===== src/rtl/program_loader.sv =====
// rtl/program_loader.sv - byte-stream program image loader for instruction memory
// Receives START, COUNT, COUNT words (big-endian) and an XOR checksum; holds the CPU in reset until a good frame.
module program_loader #(
  parameter int          ADDR_WIDTH = 10,
  parameter logic [7:0]  START_BYTE = 8'hA5
) (
  input  logic                  clk,
  input  logic                  reset,
  input  logic                  rx_valid,
  input  logic [7:0]            rx_data,
  output logic                  rx_ready,
  output logic                  mem_we,
  output logic [ADDR_WIDTH-1:0] mem_addr,
  output logic [31:0]           mem_wdata,
  output logic                  cpu_reset,
  output logic                  done,
  output logic                  error
);

  typedef enum logic [2:0] {
    IDLE, CNT_HI, CNT_LO, DATA, CHECK, DONE, ERROR
  } state_t;

  localparam logic [16:0] MAX_WORDS = 17'(1) << ADDR_WIDTH;

  state_t                state, state_next;
  logic [15:0]           count;
  logic [ADDR_WIDTH:0]   word_idx;
  logic [1:0]            byte_cnt;
  logic [23:0]           shift;
  logic [7:0]            chk;
  logic                  accept;
  logic [16:0]           count_full;
  logic                  last_word;
  logic                  is_start;

  assign accept     = rx_valid & rx_ready;
  assign is_start   = (rx_data == START_BYTE);
  assign count_full = {1'b0, count[15:8], rx_data};
  // word_idx still holds the index of the word being completed
  assign last_word  = (17'(word_idx) + 17'd1) == {1'b0, count};

  always_ff @(posedge clk) begin
    if (reset) state <= IDLE;
    else       state <= state_next;
  end

  always_comb begin
    state_next = state;
    if (accept) begin
      case (state)
        IDLE, DONE, ERROR: if (is_start) state_next = CNT_HI;
        CNT_HI:            state_next = CNT_LO;
        CNT_LO: begin
          if (count_full == 17'd0)          state_next = CHECK;
          else if (count_full > MAX_WORDS)  state_next = ERROR;
          else                              state_next = DATA;
        end
        DATA:              if (byte_cnt == 2'd3 && last_word) state_next = CHECK;
        CHECK:             state_next = (rx_data == chk) ? DONE : ERROR;
        default:           state_next = IDLE;
      endcase
    end
  end

  always_comb begin
    rx_ready  = ~mem_we;
    done      = (state == DONE);
    error     = (state == ERROR);
    cpu_reset = (state != DONE);
  end

  always_ff @(posedge clk) begin
    if (reset) begin
      count     <= '0;
      word_idx  <= '0;
      byte_cnt  <= '0;
      shift     <= '0;
      chk       <= '0;
      mem_we    <= 1'b0;
      mem_addr  <= '0;
      mem_wdata <= '0;
    end else begin
      mem_we <= 1'b0;
      if (accept) begin
        case (state)
          IDLE, DONE, ERROR: begin
            if (is_start) begin
              count    <= '0;
              word_idx <= '0;
              byte_cnt <= '0;
              chk      <= '0;
            end
          end
          CNT_HI: count[15:8] <= rx_data;
          CNT_LO: count[7:0]  <= rx_data;
          DATA: begin
            chk      <= chk ^ rx_data;
            byte_cnt <= byte_cnt + 2'd1;
            if (byte_cnt == 2'd3) begin
              mem_we    <= 1'b1;
              mem_wdata <= {shift, rx_data};
              mem_addr  <= word_idx[ADDR_WIDTH-1:0];
              word_idx  <= word_idx + 1'b1;
            end else begin
              shift <= {shift[15:0], rx_data};
            end
          end
          default: ;
        endcase
      end
    end
  end

endmodule


===== config.mk =====
export PLATFORM = asap7
export DESIGN_NAME = program_loader
export DESIGN_NICKNAME = d
export VERILOG_FILES = /design/src/rtl/program_loader.sv
export SDC_FILE = /design/constraint.sdc
export NUM_CORES = 1
export LEC_CHECK = 0
export ABC_AREA = 1
export BUFFER_PORTS_ARGS = -buffer_cell BUFx3_ASAP7_75t_R
export CORE_AREA = 1.5 1.5 17.6 17.8
export CORNER = TC
export CTS_BUF_LIST = BUFx2_ASAP7_75t_R BUFx4_ASAP7_75t_R BUFx8_ASAP7_75t_R
export CTS_CLUSTER_DIAMETER = 15
export DETAILED_ROUTE_END_ITERATION = 12
export DIE_AREA = 0 0 19.1 19.3
export GPL_TIMING_DRIVEN = 0
export PLACE_DENSITY = 0.51
export SKIP_LAST_GASP = 1
export SLEW_MARGIN = 20
export SYNTH_ARGS = -nofsm -noshare
export SYNTH_HDL_FRONTEND = slang
export SYNTH_SLANG_ARGS = --single-unit

===== constraint.sdc =====
# times in ps, capacitances in fF
create_clock -name clk -period 383 [get_ports clk]
set_input_delay 19.15 -clock clk [delete_from_list [all_inputs] [get_ports clk]]
set_output_delay 19.15 -clock clk [all_outputs]
set_load 0.5 [all_outputs]

==> results.ini, run 1 <==
[routing]
first_iter_violations = 76
wl_per_cell_um = 2.008
drtAntennaViolNets = 0
via_per_inst = 6.443
drc = 0
routed_wl_mm = 1.659
via_count = 5322
firstDrtPassIters = 3

[cells_and_area]
insertedDiodeCount = 0
design_area_um2 = 88.69
syn2layout_area_growth_pct = 16.13
layout-drive-gt1-share = 0.4040
utilization = 0.3471
finalNonFillerCells = 826
mostFrequentLayoutCell = INVx1
nets = 714
layout_common_cells = 125 x INVx1, 107 x DFFHQNx1, 74 x OA21x2

[timing]
report.final.slew_viol_count = 0
maxSlewHeadroom = 0.7645
setup_tns_ps = 0
finalHoldViolations = 0
tightest_slew_ps = 75.35
clock.fmax_ghz = 2.856
rsz0062_at_grt = no
finalSetupViolCount = 0
holdWs_ps = 9.051
clock-skew-final_ps = 6.423
timing.final.ws_setup_ps = 32.90
period_needed_ps = 350.1
fin_crit_sh = 0.9141

[clock_network]
clock_latency_ps = 72
cts_buffers = 9
cts_setup_buffers = 0
clk_pin_slew_ps = 37
cts_tree = built
clock-root-buffer = BUFx4
htreeDepth = 3
clock-sinks = 107
clockBufferDepth = 2

[critical_path]
cp_max_fo = 7
slowest_stage = DFFHQNx1
critPathKind = flop to flop
arrival_ps = 407
cp_slowest_stage_delay_ps = 82
r2r-end = state[1]$_SDFFE_PP0P_
crit_buf_inv = 0
reg2reg_from = word_idx[0]$_SDFFE_PP0P_
worstPathRequired_ps = 439
r2r_cells = 10
path_depth = 10
r2r_slack_ps = 33
crit_family = simple AND/OR/NAND/NOR gates
endpoint_kind = flop
crit_path_start_kind = flop
path_cells = NOR2x2 -> NAND3x2 -> NOR3x1 -> XOR2x2 -> NOR2x1 -> NAND2x1 -> NOR2x1 -> AOI21x1 -> NOR2x2 -> AOI21x1

[power]
irDropWorstVdd_mv = 1.883
internal-power_uw = 419.3
power_density_nw_per_um2 = 6677
p_clk_frac = 0.328
power_uw = 592.2
p_sw_frac = 0.2918
combPwrFrac = 0.101
seqPwrFrac = 0.570
p_switching_uw = 172.8
p_leak_nw = 92.79

[synthesis]
yosysTopAreaCell = DFFHQNx1
yosysWarnings = 1
synthCells = 617
syn_area_um2 = 76.37
synth.top_cells.by_area = DFFHQNx1 41%, OA21x2 9.9%, INVx1 7.2%
syn_nets = 628
synth_seq_cells = 107
yosysTopAreaCellShare = 0.4086
yosysSeqAreaShare = 0.4086
syn_avg_cell_area_um2 = 0.1238
ys_types = 30

[global_routing]
grt_max_degree = 22
grt_overflow = 0
grt_pass1_vias = 5034
grt_pass1_wl_mm = 2.633
grtUsageTotal = 0.05575

[floorplanning]
start_util = 0.2989
core_um2 = 255.5
die_w_um = 19.10
die_area_um2 = 368.6
ios = 58
rows = 59
dieHeight_um = 19.30

[min_path]
hold_path_depth = 4
hp-class = input pin to flop
hold_path_end = mem_wdata[2]$_SDFFE_PP0P_
min-delay-start = rx_data[2]

[placement]
gp_congestion = 0.5474
pre_cts_ws_ps = 36.85
placed_cell_area_um2 = 84.71
dp.final_hpwl_mm = 1.253
io_buffers = 56
dp.cells = 791

[flow_run]
max_cap_violations = 0

[outcome]
status = finished clean

-- layout make-up --
class,count,area (um^2)
clock inverter,7,1.677
inverter,126,5.526
multi-input combinational,353,37.31
buffer,31,2.333
clock buffer,9,0.9185
sequential,107,31.20
tap,118,3.441
fill,1246,166.8
timing repair buffer,75,6.284
-- worst max-delay path by stage --
stage | start | to
2_1_floorplan | word_idx[0]$_SDFFE_PP0P_ | state[0]$_SDFFE_PP0P_
3_3_place_gp | word_idx[0]$_SDFFE_PP0P_ | state[1]$_SDFFE_PP0P_
3_5_place_dp | word_idx[0]$_SDFFE_PP0P_ | state[1]$_SDFFE_PP0P_
4_1_cts | word_idx[0]$_SDFFE_PP0P_ | state[1]$_SDFFE_PP0P_
5_1_grt | word_idx[0]$_SDFFE_PP0P_ | state[1]$_SDFFE_PP0P_
6_report | word_idx[0]$_SDFFE_PP0P_ | state[1]$_SDFFE_PP0P_
-- timing repair --
action                                  CTS  global route
hold buffers                             19             0
endpoints found under the setup margin    0             0
hold endpoints to repair                 16             0
gates resized for setup                   0             0
-- cell families (layout without fill, tap and decap cells) --
group	Yosys count	after routing	synth area share
AO/OA/AOI/OAI	172	172	0.2360
XOR/XNOR	21	21	0.04448
buffers and inverters	157	248	0.1029
flip-flops	107	107	0.4086
AND/OR/NAND/NOR	160	160	0.2081
-- routing by layer --
| layer | share of wire | wire length, um | vias to the layer above | track usage |
|---|---|---|---|---|
| M2 | 0.47 | 774 | 2944 | 0.1350 |
| M4 | 0.048 | 80 | 36 | 0.01190 |
| M7 | 0 | 0 | - | 0 |
| M6 | 0 | 0 | 0 | 0 |
| M3 | 0.46 | 766 | 198 | 0.1083 |
| M1 | - | - | 2144 | - |
| M5 | 0.022 | 37 | 0 | 0.01588 |
-- worst reg2reg max path, stage by stage (launching register included) --
cell and delay (ps):
DFFHQNx1 82, NOR2x2 40, NAND3x2 42, NOR3x1 29
XOR2x2 43, NOR2x1 12, NAND2x1 16, NOR2x1 14
AOI21x1 24, NOR2x2 19, AOI21x1 15
-- registers in the layout (all words and copies together), names as in the netlist --
register   count
mem_we         1
state          3
shift         24
word_idx      11
byte_cnt       2
count         16
mem_addr      10
mem_wdata     32
chk            8
-- synthesized netlist by cell type --
master / number
BUFx2: 30
XOR2x1: 2
OA211x2: 25
OR3x1: 1
INVx2: 1
NOR2x2: 5
AND4x1: 4
AND2x2: 31
NAND3x2: 1
NOR3x1: 2
OA21x2: 74
AO21x1: 39
AND5x1: 1
OAI22x1: 6
XNOR2x2: 9
NAND3x1: 11
NAND2x1: 34
DFFHQNx1: 107
AOI21x1: 14
OR2x2: 2
NAND2x2: 4
AND3x2: 2
AND3x1: 36
BUFx6f: 1
OR5x1: 1
XOR2x2: 10
OAI21x1: 14
OR4x1: 5
NOR2x1: 20
INVx1: 125
-- power groups by stage --
stage               clock network, mW  registers [mW]  logic, mW
finish                          0.194           0.338     0.0601
global route                    0.207           0.338     0.0637
CTS                             0.197           0.338     0.0605
detailed placement                  0           0.353     0.0568
global placement                    0           0.353     0.0563
floorplan                           0           0.353     0.0454
(Power assumes the default switching activity.)
==> run 2, diff against run 1 <==
--- a/config.mk
+++ b/config.mk
@@ -7,12 +7,12 @@
 export LEC_CHECK = 0
 export ABC_AREA = 1
 export BUFFER_PORTS_ARGS = -buffer_cell BUFx3_ASAP7_75t_R
-export CORE_AREA = 1.5 1.5 17.6 17.8
+export CORE_AREA = 1.5 1.5 19.5 16.1
 export CORNER = TC
 export CTS_BUF_LIST = BUFx2_ASAP7_75t_R BUFx4_ASAP7_75t_R BUFx8_ASAP7_75t_R
 export CTS_CLUSTER_DIAMETER = 15
 export DETAILED_ROUTE_END_ITERATION = 12
-export DIE_AREA = 0 0 19.1 19.3
+export DIE_AREA = 0 0 21 17.6
 export GPL_TIMING_DRIVEN = 0
 export PLACE_DENSITY = 0.51
 export SKIP_LAST_GASP = 1
==> run 2 against run 1 <==
Against the previous run: global-route usage up 0.10 points; final area shrank 0.71%; via count decreased by 1.0%; sequential power barely moved; total power down 1.3%; wire length rose by 2.0%; first-iteration DRC count up 12%; hold slack improved by 2.8 ps; clock power fell by 4%; count of clock-buffer cells in the layout unchanged; non-clock buffer count unchanged; register-to-register slack hardly changed; critical path type unchanged; largest power group unchanged.
==> results.ini, run 2 (synthesized netlist as in run 1, its figures left out) <==
[power]
irDropWorstVdd_mv = 1.951  ; +3.6%
power_uw = 584.5  ; -1.3%
p_leak_nw = 92.61  ; -0.20%
power_density_nw_per_um2 = 6638  ; -0.59%

[floorplanning]
core_um2 = 257.3  ; +0.72%
die_w_um = 21  ; +9.9%
start_util = 0.2968  ; -0.002134
ios = 58  ; unchanged
die_area_um2 = 369.6  ; +0.26%
rows = 53  ; -10%
dieHeight_um = 17.60  ; -8.8%

[critical_path]
arrival_ps = 408  ; about the same
crit_path_start_kind = flop
cp_max_fo = 6  ; -1
critPathKind = flop to flop
worstPathRequired_ps = 441  ; +2 ps
endpoint_kind = flop

[placement]
gp_congestion = 0.5371  ; -1.9%
io_buffers = 56  ; unchanged
dp.final_hpwl_mm = 1.272  ; +1.5%
dp.cells = 779  ; -1.5%

[clock_network]
htreeDepth = 3  ; unchanged
cts_buffers = 9  ; unchanged
cts_hold_buf = 19  ; unchanged
clk_pin_slew_ps = 35  ; -2 ps
clock_latency_ps = 71  ; about the same
clock-sinks = 107  ; unchanged
cts_tree = built
cts_resized = 0  ; unchanged
clockBufferDepth = 2  ; unchanged
cts_setup_buffers = 0  ; unchanged
clock-root-buffer = BUFx4

[routing]
via_count = 5267  ; -1.0%
drtAntennaViolNets = 0  ; unchanged
wl_m2_um = 841  ; +8.7%
firstDrtPassIters = 4  ; +1
dr_wl_m3_um = 717  ; -6.4%
dr.max_layer_used = M5
dr_wl_m4_um = 107  ; +34%
via_per_inst = 6.471  ; +0.43%
routed_wl_mm = 1.693  ; +2.0%
first_iter_violations = 85  ; +12%
drc = 0  ; unchanged
wl_per_cell_um = 2.080  ; +3.6%

[timing]
period_needed_ps = 350.0  ; -0.1225 ps
clock-skew-final_ps = 5.940  ; -0.4836 ps
finalHoldViolations = 0  ; unchanged
fin_crit_sh = 0.9138  ; about the same
rsz0062_at_grt = no
report.final.slew_viol_count = 0  ; unchanged
tightest_slew_ps = 73.58  ; -1.776 ps
setup_tns_ps = 0  ; unchanged
finalSetupViolCount = 0  ; unchanged
maxSlewHeadroom = 0.7701  ; +0.005550
clock.fmax_ghz = 2.857  ; about the same

[cells_and_area]
syn2layout_area_growth_pct = 15.31
num-fill-cells = 1216  ; -2.4%
finalNonFillerCells = 814  ; -1.5%
reg_top3 = mem_wdata: 32 flops, shift: 24 flops, count: 16 flops
nets = 714  ; unchanged
layout-drive-gt1-share = 0.4040  ; unchanged
mostFrequentLayoutCell = INVx1
insertedDiodeCount = 0  ; unchanged
utilization = 0.3422  ; -0.004915
layout_common_cells = 125 x INVx1, 107 x DFFHQNx1, 74 x OA21x2
largest_reg_flops = 32  ; unchanged
regMostFlops = mem_wdata

[global_routing]
grt_pass1_wl_mm = 2.607  ; -0.99%
grt_max_degree = 21  ; -4.5%
grt_overflow = 0  ; unchanged
grt_pass1_vias = 4804  ; -4.6%
grtUsageTotal = 0.05679  ; +0.001044

[outcome]
status = finished clean

[min_path]
hp-class = input pin to flop

[flow_run]
max_cap_violations = 0  ; unchanged

-- run 2: changes by cell type in the layout (fill, tap and decap cells not counted), sizes merged --
| cell | delta |
|---|---|
| CKINVDC | -1 |
| INV | +1 |
-- run 2: path summary, 6_finish.rpt --
| check | from | end | slack [ps] | depth (start not counted) |
|---|---|---|---|---|
| max | word_idx[0]$_SDFFE_PP0P_ | state[0]$_SDFFE_PP0P_ | 33 | 12 |
| min | rx_data[0] | mem_wdata[0]$_SDFFE_PP0P_ | 12 | 4 |
| max reg2reg | word_idx[0]$_SDFFE_PP0P_ | state[0]$_SDFFE_PP0P_ | 33 | 12 |
| min reg2reg | mem_addr[1]$_SDFFE_PP0P_ | mem_addr[1]$_SDFFE_PP0P_ | 52 | 1 |
-- run 2: worst max-delay path, cell delays in order, from the launching register on --
cell      delay [ps]
DFFHQNx1          83
NOR2x2            40
NAND2x2           32
NOR2x2            26
NAND2x2           21
NAND2x2           13
NAND2x1           15
AOI21x1           17
NAND2x1           16
NOR2x1            13
AOI21x1           24
NOR2x2            19
AOI21x1           15
-- run 2: report_power, final --
group	switching (mW)	leakage [nW]	internal (mW)	total, mW
registers	0.00342	23.4	0.335	0.338
clock network	0.130	2.11	0.0564	0.186
logic	0.0345	67.1	0.0261	0.0606
-- run 2: layer usage --
layer,up-vias,global-route usage
M1,2145,-
M2,2862,0.1485
M3,225,0.1012
M4,35,0.01680
M5,0,0.01120
M6,0,0
M7,-,0
-- run 2: stage by stage --
step	instance area [um^2]	hold slack, ps	setup slack, ps
global route	88.06	9.065	12.90
CTS	88.06	10.24	31.98
detailed placement	84.36	52.30	35.12
finish	88.06	11.81	33.02
floorplan	76.37	29.99	64.19
global placement	84.36	51.11	37.85
-- run 2: area by class of cell --
cell class	count	area, um^2	area share
Multi-Input combinational cell	353	37.31	0.4237
Sequential cell	107	31.20	0.3543
Timing Repair Buffer	75	6.284	0.07136
Inverter	126	5.526	0.06275
Tap cell	106	3.091	0.03510
Buffer	31	2.333	0.02649
Clock inverter	7	1.400	0.01589
Clock buffer	9	0.9185	0.01043
==> run 3, diff against run 2 <==
--- a/config.mk
+++ b/config.mk
@@ -13,7 +13,7 @@
 export CTS_CLUSTER_DIAMETER = 15
 export DETAILED_ROUTE_END_ITERATION = 12
 export DIE_AREA = 0 0 21 17.6
-export GPL_TIMING_DRIVEN = 0
+export GPL_TIMING_DRIVEN = 1
 export PLACE_DENSITY = 0.51
 export SKIP_LAST_GASP = 1
 export SLEW_MARGIN = 20
==> run 3 against run 2 <==
Against the previous run: hold slack worse by 5.3 ps; register-to-register slack about the same; critical endpoint unchanged; cell count down 2.8%; first-iteration DRC count up 34%; critical path depth unchanged; final area down 2.3%; die area unchanged; sequential power about the same; wire length down 5.1%; utilization down 0.78 points; combinational power down 6.1%.
==> results.ini, run 3 (synthesized netlist as in run 1, its figures left out) <==
[cells_and_area]
regMostFlops = mem_wdata
reg_top3 = mem_wdata: 32 flops, shift: 24 flops, count: 16 flops
mostFrequentLayoutCell = INVx1
nets = 691  ; -3.2%
insertedDiodeCount = 0  ; unchanged
syn2layout_area_growth_pct = 12.70
largest_reg_flops = 32  ; unchanged
layout_common_cells = 124 x INVx1, 107 x DFFHQNx1, 74 x OA21x2
layout-drive-gt1-share = 0.3854  ; -0.01855

[global_routing]
top_usage_layer = M2
grt_pass1_vias = 4720  ; -1.7%
m3_usage = 0.09659  ; -0.004608
m2_usage = 0.1386  ; -0.009913
grtUsageTotal = 0.05396  ; -0.002831
grt_overflow = 0  ; unchanged
globalRoutem4Util = 0.01680  ; unchanged
grt_max_degree = 68  ; +220%
grt_pass1_wl_mm = 2.517  ; -3.5%

[placement]
dp.final_hpwl_mm = 1.165  ; -8.4%
io_buffers = 57  ; +1.8%
gp_congestion = 0.5458  ; +1.6%
pre_cts_ws_ps = 33.56  ; -1.568 ps

[timing]
finalSetupViolCount = 0  ; unchanged
tightest_slew_ps = 129.6  ; +56.03 ps
rsz0062_at_grt = no
fin_crit_sh = 0.9116  ; -0.002226
maxSlewHeadroom = 0.5950  ; -0.1751
clock.fmax_ghz = 2.864  ; +0.24%
period_needed_ps = 349.1  ; -0.8525 ps
finalHoldViolations = 0  ; unchanged
report.final.slew_viol_count = 0  ; unchanged
timing.final.ws_setup_ps = 33.87  ; +0.8525 ps
clock-skew-final_ps = 4.990  ; -0.9493 ps
setup_tns_ps = 0  ; unchanged

[routing]
first_iter_violations = 114  ; +34%
routed_wl_mm = 1.606  ; -5.1%
wl_per_cell_um = 2.030  ; -2.4%
drtAntennaViolNets = 0  ; unchanged
drc = 0  ; unchanged
firstDrtPassIters = 4  ; unchanged
via_count = 5158  ; -2.1%
via_per_inst = 6.521  ; +0.78%

[floorplanning]
core_um2 = 257.3  ; unchanged
ios = 58  ; unchanged
die_w_um = 21  ; unchanged
rows = 53  ; unchanged
die_area_um2 = 369.6  ; unchanged
start_util = 0.2968  ; unchanged
dieHeight_um = 17.60  ; unchanged

[clock_network]
clk_pin_slew_ps = 31  ; -4 ps
cts_resized = 0  ; unchanged
cts_buffers = 9  ; unchanged
cts_tree = built
clock-root-buffer = BUFx4
clockBufferDepth = 2  ; unchanged
clock-sinks = 107  ; unchanged
clock_latency_ps = 68  ; -3 ps
htreeDepth = 3  ; unchanged

[power]
internal-power_uw = 419.3  ; +0.55%
p_leak_nw = 90.74  ; -2.0%
p_switching_uw = 149.4  ; -11%
p_sw_frac = 0.2627  ; -0.02387
p_clk_frac = 0.306  ; -0.012
combPwrFrac = 0.100  ; -0.004
seqPwrFrac = 0.594  ; +0.016
irDropWorstVdd_mv = 2.221  ; +14%
power_density_nw_per_um2 = 6608  ; -0.44%
power_uw = 568.7  ; -2.7%

[min_path]
hp-class = input pin to flop

[critical_path]
critPathKind = flop to flop
cp_max_fo = 6  ; unchanged
endpoint_kind = flop
r2r_slack_ps = 34  ; about the same
arrival_ps = 405  ; -3 ps
worstPathRequired_ps = 439  ; -2 ps
crit_path_start_kind = flop

[outcome]
status = finished clean

[flow_run]
max_cap_violations = 0  ; unchanged

run 3: cell count changes in the layout (fill, tap and decap cells not counted), sizes merged:
cell and delta:
BUF -21, CKINVDC -2
run 3: metal layers:
layer | wire, um | up-vias
M3 | 704 | 203
M1 | - | 2100
M4 | 104 | 38
M7 | 0 | -
M6 | 0 | 0
M5 | 28 | 0
M2 | 768 | 2817
run 3: cell type report:
| cell class | count | area (um^2) |
|---|---|---|
| fill | 1235 | 171.3 |
| clock inverter | 5 | 0.6415 |
| multi-input combinational | 353 | 37.31 |
| inverter | 126 | 5.540 |
| timing repair buffer | 83 | 7.115 |
| sequential | 107 | 31.20 |
| clock buffer | 11 | 1.166 |
| tap | 106 | 3.091 |
run 3: path summary, 6_finish.rpt:
path | start | endpoint | depth (start not counted)
worst min-delay path | reset | word_idx[0]$_SDFFE_PP0P_ | 4
worst max register to register | word_idx[0]$_SDFFE_PP0P_ | state[0]$_SDFFE_PP0P_ | 12
worst max-delay path | word_idx[0]$_SDFFE_PP0P_ | state[0]$_SDFFE_PP0P_ | 12
worst min register to register | mem_addr[1]$_SDFFE_PP0P_ | mem_addr[1]$_SDFFE_PP0P_ | 1
run 3: power groups by stage:
stage	registers, mW	clock network [mW]	logic (mW)
global placement	0.353	0	0.0535
detailed placement	0.353	0	0.0538
floorplan	0.353	0	0.0454
CTS	0.338	0.178	0.0573
finish	0.338	0.174	0.0569
global route	0.338	0.187	0.0602
run 3: worst max-delay path, stage by stage, from the launching register on:
cell and delay [ps]:
DFFHQNx1 82, NOR2x2 39, NAND2x2 31, NOR2x2 26, NAND2x1 23, NAND2x2 16
NOR2x1 15, AOI21x1 15, INVx1 14, NOR2x1 14, AOI21x1 23, NOR2x2 18
AOI21x1 15
run 3: stage by stage:
stage	hold slack (ps)	utilization	instances	cell area, um^2
6_report	6.487	0.3345	791	86.07
5_1_grt	4.769	0.3345	791	86.07
4_1_cts	3.352	0.3345	791	86.07
3_3_place_gp	45.15	0.3223	757	82.95
3_5_place_dp	45.48	0.3223	757	82.95
2_1_floorplan	29.99	-	617	76.37
run 3: timing repair:
action	in CTS	in global routing
hold buffers	18	0
setup buffers	0	0
endpoints found under the hold margin	16	0
